$ cat src/rtl/axis_pkg.sv
`default_nettype none
// =============================================================================
// axis_pkg : shared state type, byte-lane helper and defaults for the packer
// Rev 1.0
// =============================================================================
package axis_pkg;

   typedef enum logic [1:0] {
      ST_FILL  = 2'd0,
      ST_STALL = 2'd1,
      ST_FULL  = 2'd2
   } pack_state_t;

   localparam int         DEF_DATA_W  = 32;
   localparam int         DEF_BLK_W   = 128;
   localparam logic [7:0] DEF_PAD_VAL = 8'h00;

   // Source byte lane that feeds output lane 'lane' of an nbytes-wide word.
   function automatic int swap_lane(input int lane, input int nbytes, input bit swap);
      return swap ? (nbytes - 1 - lane) : lane;
   endfunction

endpackage
`default_nettype wire

$ cat src/rtl/axis_blk_reg.sv
`default_nettype none
// =============================================================================
// axis_blk_reg : output block register, AXI-Stream master handshake, block count
// Rev 1.0
// =============================================================================
module axis_blk_reg
   import axis_pkg::*;
#(
   parameter int BLK_W = DEF_BLK_W
) (
   input  logic             aclk,
   input  logic             reset,
   input  logic             load,
   input  logic [BLK_W-1:0] load_data,
   input  logic             load_last,
   input  logic             load_user,
   input  logic             m_axis_tready,
   output logic [BLK_W-1:0] m_axis_tdata,
   output logic             m_axis_tvalid,
   output logic             m_axis_tlast,
   output logic             m_axis_tuser,
   output logic             fire,
   output logic [31:0]      blk_cnt
);

   assign fire = m_axis_tvalid && m_axis_tready;

   // A load may coincide with a handshake; the new block then replaces the old one.
   always_ff @(posedge aclk) begin
      if (reset) begin
         m_axis_tdata  <= '0;
         m_axis_tvalid <= 1'b0;
         m_axis_tlast  <= 1'b0;
         m_axis_tuser  <= 1'b0;
         blk_cnt       <= '0;
      end else begin
         if (load) begin
            m_axis_tdata  <= load_data;
            m_axis_tlast  <= load_last;
            m_axis_tuser  <= load_user;
            m_axis_tvalid <= 1'b1;
         end else if (fire) begin
            m_axis_tvalid <= 1'b0;
         end
         if (fire) begin
            blk_cnt <= blk_cnt + 32'd1;
         end
      end
   end

endmodule
`default_nettype wire

$ cat src/rtl/axis_blk_packer.sv
`default_nettype none
// =============================================================================
// axis_blk_packer : packs DATA_W stream words into BLK_W blocks, first word in MSB
// Rev 1.0
// =============================================================================
module axis_blk_packer
   import axis_pkg::*;
#(
   parameter int         DATA_W     = DEF_DATA_W,
   parameter int         BLK_W      = DEF_BLK_W,
   parameter bit         SWAP_BYTES = 1'b1,
   parameter logic [7:0] PAD_VAL    = DEF_PAD_VAL
) (
   input  logic              aclk,
   input  logic              reset,
   input  logic [DATA_W-1:0] s_axis_tdata,
   input  logic              s_axis_tvalid,
   output logic              s_axis_tready,
   input  logic              s_axis_tlast,
   output logic [BLK_W-1:0]  m_axis_tdata,
   output logic              m_axis_tvalid,
   input  logic              m_axis_tready,
   output logic              m_axis_tlast,
   output logic              m_axis_tuser,
   output logic [31:0]       blk_cnt
);

   localparam int               N        = BLK_W / DATA_W;
   localparam int               NB       = DATA_W / 8;
   localparam int               IDX_W    = (N > 1) ? $clog2(N) : 1;
   localparam logic [IDX_W-1:0] LAST_IDX = IDX_W'(N - 1);
   localparam logic [BLK_W-1:0] PAD_BLK  = {N{{NB{PAD_VAL}}}};

   pack_state_t       state, state_nxt;
   logic [IDX_W-1:0]  idx;
   logic [BLK_W-1:0]  fill_data, blk_data, load_data;
   logic              fill_last, fill_user;
   logic [DATA_W-1:0] word;
   logic              accept, close, fire, load, load_from_fill;
   logic              load_last, load_user;

   for (genvar b = 0; b < NB; b++) begin : g_lane
      localparam int SRC = swap_lane(b, NB, SWAP_BYTES);
      assign word[8*b +: 8] = s_axis_tdata[8*SRC +: 8];
   end

   // The fill register restarts as all-pad, so untouched slots are already padded at close.
   for (genvar j = 0; j < N; j++) begin : g_slot
      localparam int HI = BLK_W - 1 - j*DATA_W;
      assign blk_data[HI -: DATA_W] = (idx == IDX_W'(j)) ? word : fill_data[HI -: DATA_W];
   end

   assign s_axis_tready = (state != ST_FULL);
   assign accept        = s_axis_tvalid && s_axis_tready;
   assign close         = accept && ((idx == LAST_IDX) || s_axis_tlast);

   always_comb begin
      state_nxt      = state;
      load           = 1'b0;
      load_from_fill = 1'b0;
      unique case (state)
         ST_FILL: begin
            if (close) begin
               state_nxt = ST_STALL;
               load      = 1'b1;
            end
         end
         ST_STALL: begin
            if (close && fire) begin
               load = 1'b1;
            end else if (close) begin
               state_nxt = ST_FULL;
            end else if (fire) begin
               state_nxt = ST_FILL;
            end
         end
         ST_FULL: begin
            if (fire) begin
               state_nxt      = ST_STALL;
               load           = 1'b1;
               load_from_fill = 1'b1;
            end
         end
         default: state_nxt = ST_FILL;
      endcase
   end

   assign load_data = load_from_fill ? fill_data : blk_data;
   assign load_last = load_from_fill ? fill_last : s_axis_tlast;
   assign load_user = load_from_fill ? fill_user : (idx != LAST_IDX);

   always_ff @(posedge aclk) begin
      if (reset) begin
         state     <= ST_FILL;
         idx       <= '0;
         fill_data <= PAD_BLK;
         fill_last <= 1'b0;
         fill_user <= 1'b0;
      end else begin
         state <= state_nxt;
         if (close) begin
            idx <= '0;
         end else if (accept) begin
            idx <= idx + IDX_W'(1);
         end
         if (close && !load) begin
            fill_data <= blk_data;
            fill_last <= s_axis_tlast;
            fill_user <= (idx != LAST_IDX);
         end else if (close || load_from_fill) begin
            fill_data <= PAD_BLK;
         end else if (accept) begin
            fill_data <= blk_data;
         end
      end
   end

   axis_blk_reg #(
      .BLK_W (BLK_W)
   ) u_blk_reg (
      .aclk          (aclk),
      .reset         (reset),
      .load          (load),
      .load_data     (load_data),
      .load_last     (load_last),
      .load_user     (load_user),
      .m_axis_tready (m_axis_tready),
      .m_axis_tdata  (m_axis_tdata),
      .m_axis_tvalid (m_axis_tvalid),
      .m_axis_tlast  (m_axis_tlast),
      .m_axis_tuser  (m_axis_tuser),
      .fire          (fire),
      .blk_cnt       (blk_cnt)
   );

endmodule
`default_nettype wire

$ cat config.mk
export PLATFORM = asap7
export DESIGN_NAME = axis_blk_packer
export DESIGN_NICKNAME = d
export VERILOG_FILES = /design/src/rtl/axis_pkg.sv /design/src/rtl/axis_blk_reg.sv /design/src/rtl/axis_blk_packer.sv
export SDC_FILE = /design/constraint.sdc
export NUM_CORES = 1
export LEC_CHECK = 0
export ABC_AREA = 1
export BUFFER_PORTS_ARGS = -buffer_cell BUFx4_ASAP7_75t_R
export CAP_MARGIN = 30
export CORE_UTILIZATION = 46
export CORNER = TC
export CTS_CLUSTER_DIAMETER = 40
export DETAILED_ROUTE_END_ITERATION = 8
export GPL_TIMING_DRIVEN = 0
export PLACE_DENSITY = 0.8
export SLEW_MARGIN = 20
export SYNTH_ARGS = -nofsm -noshare
export SYNTH_HDL_FRONTEND = slang
export SYNTH_SLANG_ARGS = --single-unit
$ cat constraint.sdc
# times in ps, capacitances in fF
create_clock -name aclk -period 350 [get_ports aclk]
set_clock_uncertainty 20 [all_clocks]
set_input_delay 70 -clock aclk [delete_from_list [all_inputs] [get_ports aclk]]
set_output_delay 70 -clock aclk [all_outputs]
set_load 2 [all_outputs]
Word-level counts from Yosys, hierarchy flattened
Cells that the tools add are included.

storage, ports and cells
  register bits = 297
  input bits = 37
  output and inout bits = 164
  word-level logic and storage cells = 60

cells by class
  add/subtract/negate cells = 2
  equality and inequality tests = 11
  mux-type cells = 23
  reduce and logical (&&, ||, !) cells = 14

operators with widths
  kind                                           number
  2-to-1 mux 128 bit                             4
  2-to-1 mux 32 bit                              4
  adder 32 x 1 -> 32 bit, second input constant  1
  2-to-1 mux 2 bit                               5
  != test 2 bit, second input constant           5
  2-to-1 mux 1 bit                               8
  == test 2 bit, second input constant           3
  case mux 2 bit (3 select lines)                1
  logical AND 1 bit                              5
  == test 2 x 1 -> 1 bit, second input constant  2
  zero test 2 bit                                2
  AND reduction 4 bit                            1
  != test 3 bit, second input constant           1
  case mux 1 bit (3 select lines)                1
  nonzero test 3 bit                             1
  adder 2 x 1 -> 2 bit, second input constant    1
  logical OR 1 bit                               2
  nonzero test 2 bit                             1
  OR reduction 2 bit                             1
  zero test 1 bit                                1

Depth between registers and ports, before layout
Gate-level depths: netlist (run 1).

  depth after elaboration = 9
  mapped depth = 12

Hierarchy
From an unflattened synthesis (run 1), not the netlist that was laid out.

unflattened totals
  cells, all modules = 2196
  area total of the unflattened synthesis = 256.593 µm²

modules (own cells, without submodules)
  module           times used  cells an instance  area an instance (µm²)  seq. area each (µm²)
  axis_blk_packer  1           1346               150.174                 39.074
  axis_blk_reg     1           850                106.419                 47.531

Worst setup path after synthesis (run 1)
OpenSTA, ideal clock, no wires.

  path type = in2reg
  from = input m_axis_tready
  to = register u_blk_reg.m_axis_tdata[57]
  setup time = 20.2 ps
  data arrival time = 311.6 ps
  required time = 309.8 ps
  setup slack = -1.8 ps
  cell stages on the path = 11
  buffers on the path = 4
  path through = BUFx3 > INVx2 > NOR2x1 > BUFx3 > NAND2x2 > INVx2 > AOI21x1 > BUFx3 > BUFx3 > NOR2x1 > NOR2x1

between the ends
  cells in the longest elaborated chain, start to end = 4
  elaborated cells on any way between the ends = 7
  those cells by class = 5 x mux; 2 x reduce/logical

RTL lines
  item                                                                   RTL line                                      source
  start, declared                                                        axis_blk_packer.sv:22                         input logic m_axis_tready,
  logical AND 1 bit *                                                    axis_blk_reg.sv:26                            assign fire = m_axis_tvalid && m_axis_tready;
  logical AND 1 bit or 2-to-1 mux 1 bit (tied branches)                  axis_blk_packer.sv:69, axis_blk_packer.sv:78
  2-to-1 mux 1 bit, on equally long branches                             axis_blk_packer.sv:69, axis_blk_packer.sv:61
  case mux 1 bit (3 select lines) or 2-to-1 mux 128 bit (tied branches)  axis_blk_packer.sv:61, axis_blk_packer.sv:88
  end signal, assigned                                                   axis_blk_reg.sv:38                            m_axis_tdata <= load_data;
  end, declared                                                          axis_blk_reg.sv:18                            output logic [BLK_W-1:0] m_axis_tdata,

Every way passes the cells marked *; elsewhere a longest branch is shown, timed or not.
A chain may end at the register's enable or synchronous reset.

Worst setup path after layout (run 1)
  from = register state[0]
  to = output s_axis_tready

between the ends
  cells in the longest elaborated chain, start to end = 1

RTL lines
  item                    RTL line                source
  start, declared         axis_blk_packer.sv:34   pack_state_t state, state_nxt;
  start signal, assigned  axis_blk_packer.sv:100  state <= state_nxt;
  != test 2 bit           axis_blk_packer.sv:53   assign s_axis_tready = (state != ST_FULL);
  end, declared           axis_blk_packer.sv:18   output logic s_axis_tready,

Every way passes these cells.

==> results.sh, run 1 <==
export IMPL_outcome="finished, final reports clean"
export IMPL_cts_sinks=297
export IMPL_cp_common_cell="BUFx6f"
export IMPL_routabilityCongestion=0.6355
export IMPL_grt_max_degree=27
export IMPL_rsz0062_at_grt="yes"
export IMPL_clk_latency_ps=93
export IMPL_async_flop_share_pct=0
export IMPL_design_core_area_sq_um=583.9
export IMPL_synth_main_ff_cell="DFFHQNx1"
export IMPL_dr_first_iter_drc_count=413
export IMPL_grt_remaining_overflow=0
export IMPL_post_route_min_period_ps=348.3
export IMPL_worst_pin_slew_ps=90.70
export IMPL_clockRootBuffer="BUFx8"
export IMPL_initial_core_util_pct=46.79
export IMPL_cap_violations=0
export IMPL_max_stage_delay_ps=55
export IMPL_power_density_nw_per_um2=8276
export IMPL_avgSynthCellArea_sq_um=0.1126
export IMPL_port_buffers=198
export IMPL_maxSlewHeadroom_pct=71.66
export IMPL_setup_slack_ps=1.737
export IMPL_wirelength_microns=7089
export IMPL_ant_nets=0
export IMPL_antenna_cells=0
export IMPL_arrival_ps=258
export IMPL_cts_tree="built"
export IMPL_synth_cell_type_count=27
export IMPL_syn_nets=2463
export IMPL_multi_input_area_sq_um=156.8
export IMPL_netlist_area_sq_um=273.2
export IMPL_path_cells="INVx1 > NOR2x1 > BUFx6f > BUFx12f > INVx5 > BUFx6f"
export IMPL_cp_slowest_cell="DFFHQNx1"
export IMPL_crit_path_max_fanout=5
export IMPL_startpoint_type="register"
export IMPL_synthCells=2426
export IMPL_hold_viol=0
export IMPL_grt_pass1_vias=19830
export IMPL_drive_gt1_share_pct=20.39
export IMPL_fmax_ghz=2.871
export IMPL_placed_cells=2802
export IMPL_die_area_sq_um=695.5
export IMPL_setup_tns_ps=0
export IMPL_cts_max_path_buffers=3
export IMPL_drc=0
export IMPL_htree_levels=1
export IMPL_routed_via_density=7.542
export IMPL_yosysSeqAreaShare_pct=31.70
export IMPL_setup_violations=0
export IMPL_worstSetupEndpointType="output pin"
export IMPL_ys_warn_count=1
export IMPL_vias=21620
export IMPL_areaGrowthSynthToFinish_pct=14.59
export IMPL_ys_ff_latch=297
export IMPL_hp_class="input pin to register"
export IMPL_io_pins=201
export IMPL_fin_cells=2866
export IMPL_drt_pre_antenna_iters=4
export IMPL_fill_cells=2886
export IMPL_cp_required_ps=260
export IMPL_path_class="register to output pin"
export IMPL_p_leak_uw=0.2988
export IMPL_grt_pass1_wl_microns=10640
export IMPL_core_rowCount=89
export IMPL_seq_area_sq_um=86.61
export IMPL_cts_buffers_inserted=18
export IMPL_wire_per_inst_microns=2.473
export IMPL_finalMaxSlewViolations=0
export IMPL_dp_slack_ps=-71.35
export IMPL_hpwlAfterDp_microns=5423
export IMPL_peakVddDrop_v=0.005034
export IMPL_fin_crit_sh_pct=99.50
export IMPL_fp_dieW_microns=26.37
export IMPL_path_clk_slew_ps=18
export IMPL_nets=2713
export IMPL_grt_total_usage_pct=11.85
export IMPL_die_h_microns=26.37
[kinds of logic after synthesis]
| family | Yosys count | share of synthesized area, % |
|---|---|---|
| AND/OR/NAND/NOR | 998 | 33.56 |
| AO/OA/AOI/OAI | 590 | 23.65 |
| buffers and inverters | 539 | 10.98 |
| flip-flops | 297 | 31.70 |
| XOR/XNOR | 2 | 0.1174 |
[final timing paths]
check                           slack [ps]                                start  cells past startpoint                             endpoint
worst max-delay path                     2                state[0]$_SDFFE_PP0P_                      6                        s_axis_tready
worst min register to register          33  u_blk_reg.m_axis_tuser$_SDFFE_PP0P_                      1  u_blk_reg.m_axis_tuser$_SDFFE_PP0P_
worst min-delay path                    10                         s_axis_tlast                      4               fill_last$_SDFFE_PP0P_
worst max register to register           2                state[0]$_SDFFE_PP0P_                     11          fill_data[104]$_SDFFE_PP0P_
[metrics by stage]
stage	hold WS (ps)	power, uW	area, sq um	utilization [%]
after floorplan	31.50	1610	273.3	-
after global placement	33.57	1740	298.7	51.15
after detailed placement	33.27	1749	298.7	51.15
after CTS	5.933	2581	310.0	53.09
after global routing	6.882	2647	313.1	53.62
final	9.903	2591	313.1	53.62
[cell usage after synthesis (all sizes together), types with 2 or more instances]
master,count,share of area (%)
AND2,51,1.6
NAND2,467,15
AOI21,167,7.1
NOR3,33,1.9
BUF,185,5.3
AO21,223,7.1
NOR2,240,7.7
NAND3,19,1.1
OAI21,36,1.5
INV,354,5.7
AOI211,2,0.13
OA211,2,0.085
AO22,62,3.0
XOR2,2,0.12
AOI22,62,3.3
DFFHQN,297,32
AND3,150,4.8
AND4,36,1.3
OA21,36,1.3
[registers in the layout, indices dropped and copies added (netlist names)]
register and cells:
idx 2, u_blk_reg.m_axis_tdata 128, fill_user 1, fill_last 1, u_blk_reg.m_axis_tlast 1, state 2
fill_data 128, u_blk_reg.m_axis_tuser 1, u_blk_reg.blk_cnt 32, u_blk_reg.m_axis_tvalid 1
[layout make-up]
type,count,area share [%]
plain buffers,185,5.271
clock buffers,24,2.300
clock inverters,8,0.5541
inverters,354,5.034
multi-input cells,1590,50.06
flip-flops and latches,297,27.66
well taps,178,1.658
repair buffers,230,7.464
[timing repair]
| item | 4_1_cts | 5_1_grt |
|---|---|---|
| pin swaps | 3 | 5 |
| resized for setup | 51 | 34 |
| hold buffers | 2 | 0 |
| endpoints found under the setup margin | 243 | 241 |
| gates cloned | 0 | 2 |
| hold endpoints to repair | 8 | 0 |
| setup buffers | 9 | 19 |
[layer usage]
metal  GRT usage (%)  part of all wire (%)  vias up  wire [microns]
M1                 -                     -     8244               -
M2             27.71                    36    11530            2557
M3             24.26                    49     1617            3445
M4             3.103                    12      221             858
M5             2.268                   3.1        2             220
M6                 0                     0        2               0
M7           0.08793                 0.085        -               6
[cells in the final DEF (no fill, tap or decap), types with 51 or more instances in the layout]
| cell | count |
|---|---|
| BUFx3 | 59 |
| AOI22x1 | 62 |
| AO21x1 | 223 |
| AOI21x1 | 167 |
| NOR2x1 | 238 |
| BUFx4 | 197 |
| DFFHQNx1 | 297 |
| AO22x1 | 62 |
| AND2x2 | 51 |
| BUFx2 | 128 |
| INVx1 | 347 |
| AND3x1 | 150 |
| NAND2x1 | 466 |
[critical path: cells and delay by family, from the launching register on]
kind,cells,cell delay (ps)
buf+inv,5,88
simple gates,1,21
flops,1,55
[where the power goes]
part | internal (uW) | total (uW) | switching [uW] | leakage (uW)
registers | 1080 | 1110 | 27.7 | 0.0658
logic | 267 | 631 | 363 | 0.221
clock network | 455 | 849 | 394 | 0.0125
Power figures use the tool's default switching activity.
==> run 2, diff against run 1 <==
--- a/config.mk
+++ b/config.mk
@@ -14,6 +14,7 @@
 export DETAILED_ROUTE_END_ITERATION = 8
 export GPL_TIMING_DRIVEN = 0
 export PLACE_DENSITY = 0.8
+export RECOVER_POWER = 25
 export SLEW_MARGIN = 20
 export SYNTH_ARGS = -nofsm -noshare
 export SYNTH_HDL_FRONTEND = slang
==> run 2 against run 1 <==
Design area barely moved; critical path depth did not move; clock power barely moved; utilization barely moved; setup slack got worse by 1.4 ps; power barely moved; worst hold slack got worse by 0.94 ps; sequential power barely moved; global-route usage did not move; fmax fell by 0.40%; die area did not move; register-to-register slack barely moved; critical path type unchanged.
==> results.sh, run 2 (synthesis gave the netlist of run 1 again) <==
export IMPL_setup_slack_ps=0.3527
export IMPL_design_core_area_sq_um=583.9
export IMPL_path_class="register to output pin"
export IMPL_cp_common_cell="BUFx6f"
export IMPL_antenna_cells=0
export IMPL_worst_pin_slew_ps=88.51
export IMPL_cts_max_path_buffers=3
export IMPL_hold_viol=0
export IMPL_layout_commonest_cell="NAND2x1"
export IMPL_rsz0062_at_grt="yes"
export IMPL_crit_path_max_fanout=5
export IMPL_path_clk_slew_ps=18
export IMPL_fp_dieW_microns=26.37
export IMPL_clk_latency_ps=93
export IMPL_post_route_min_period_ps=349.6
export IMPL_peakVddDrop_v=0.005036
export IMPL_nets=2713
export IMPL_port_buffers=198
export IMPL_cap_violations=0
export IMPL_die_h_microns=26.37
export IMPL_max_stage_delay_ps=55
export IMPL_worstSetupEndpointType="output pin"
export IMPL_finalMaxSlewViolations=0
export IMPL_final_cell_mix="NAND2x1 (466), INVx1 (347), DFFHQNx1 (297)"
export IMPL_fin_crit_sh_pct=99.90
export IMPL_grt_pass1_wl_microns=10640
export IMPL_drc=0
export IMPL_dr_first_iter_drc_count=432
export IMPL_core_rowCount=89
export IMPL_cts_sinks=297
export IMPL_vias=21650
export IMPL_hp_class="input pin to register"
export IMPL_outcome="finished, final reports clean"
export IMPL_drive_gt1_share_pct=20.39
export IMPL_wire_per_inst_microns=2.472
export IMPL_die_area_sq_um=695.5
export IMPL_cts_buffers_inserted=18
export IMPL_hpwlAfterDp_microns=5423
export IMPL_path_delay_family="buffers and inverters"
export IMPL_routed_via_density=7.554
export IMPL_wl_m3_microns=3432
export IMPL_setup_violations=0
export IMPL_routabilityCongestion=0.6355
export IMPL_wl_m2_microns=2535
export IMPL_route_m4_wl_microns=885
export IMPL_htree_levels=1
export IMPL_grt_remaining_overflow=0
export IMPL_drt_pre_antenna_iters=4
export IMPL_initial_core_util_pct=46.79
export IMPL_path_cells="INVx1 > NOR2x1 > BUFx6f > BUFx12f > INVx5 > BUFx6f"
export IMPL_cts_tree="built"
export IMPL_grt_total_usage_pct=11.85
export IMPL_startpoint_type="register"
export IMPL_clockRootBuffer="BUFx8"
export IMPL_maxSlewHeadroom_pct=72.34
export IMPL_fmax_ghz=2.860
export IMPL_cp_required_ps=260
export IMPL_reg_largest_list="fill_data (128), u_blk_reg.m_axis_tdata (128), u_blk_reg.blk_cnt (32)"
export IMPL_power_density_nw_per_um2=8276
export IMPL_grt_pass1_vias=19830
export IMPL_arrival_ps=260
export IMPL_crit_buf_inv=5
export IMPL_areaGrowthSynthToFinish_pct=14.58
export IMPL_finish_utilization_pct=53.62
export IMPL_p_leak_uw=0.2987
export IMPL_io_pins=201
export IMPL_whs_ps=8.967
export IMPL_wirelength_microns=7084
export IMPL_dp_slack_ps=-71.35
export IMPL_ant_nets=0
export IMPL_fin_total_pwr_uw=2591
export IMPL_setup_tns_ps=0
export IMPL_cp_slowest_cell="DFFHQNx1"
export IMPL_grt_max_degree=27
-- run 2: timing repair --
item                       in CTS  in global routing
resized for setup              51                 34
hold endpoints to repair        8                  0
pin swaps                       3                  5
gates cloned                    0                  2
hold buffers                    2                  0
setup endpoints to repair     243                241
setup buffers                   9                 19
-- run 2: layout make-up --
cell class	count	area, sq um
buffer	185	16.50
clock buffer	24	7.203
multi-input combinational	1590	156.8
timing repair buffer	230	23.34
inverter	354	15.76
tap	178	5.190
fill	2886	270.8
clock inverter	8	1.735
sequential	297	86.61
-- run 2: per-stage QoR --
step           cell area, sq um  std cells
6_report                  313.1       2866
5_1_grt                   313.1       2866
4_1_cts                   310.0       2845
3_5_place_dp              298.7       2802
3_3_place_gp              298.7       2802
2_1_floorplan             273.3       2426
-- run 2: worst paths after layout --
kind	from	end	slack (ps)	cells after the start
worst max register to register	state[0]$_SDFFE_PP0P_	fill_data[104]$_SDFFE_PP0P_	3	11
worst min-delay path	s_axis_tlast	fill_last$_SDFFE_PP0P_	9	4
worst min register to register	u_blk_reg.m_axis_tuser$_SDFFE_PP0P_	u_blk_reg.m_axis_tuser$_SDFFE_PP0P_	33	1
worst max-delay path	state[0]$_SDFFE_PP0P_	s_axis_tready	0.4	6
-- run 2: layer usage --
layer | vias to the layer above | share of wire [%] | global-route usage, %
M7 | - | 0.085 | 0.08793
M6 | 2 | 0 | 0
M5 | 6 | 3.1 | 2.268
M4 | 214 | 12 | 3.103
M3 | 1666 | 48 | 24.26
M2 | 11520 | 36 | 27.71
M1 | 8244 | - | -
-- run 2: worst reg2reg max path, stage by stage, from the launching register on --
cell and delay (ps):
DFFHQNx1 55, INVx1 15, NOR2x1 22, BUFx6f 29, NAND2x2 19, INVx4 14
BUFx3 23, BUFx3 32, BUFx3 48, NOR3x1 26, NAND2x1 13, AOI21x1 13
-- run 2: where the power goes --
group	total [uW]	internal, uW	switching, uW
clock	849	455	394
combinational	631	267	363
sequential	1110	1080	27.6
total	2590	1810	785
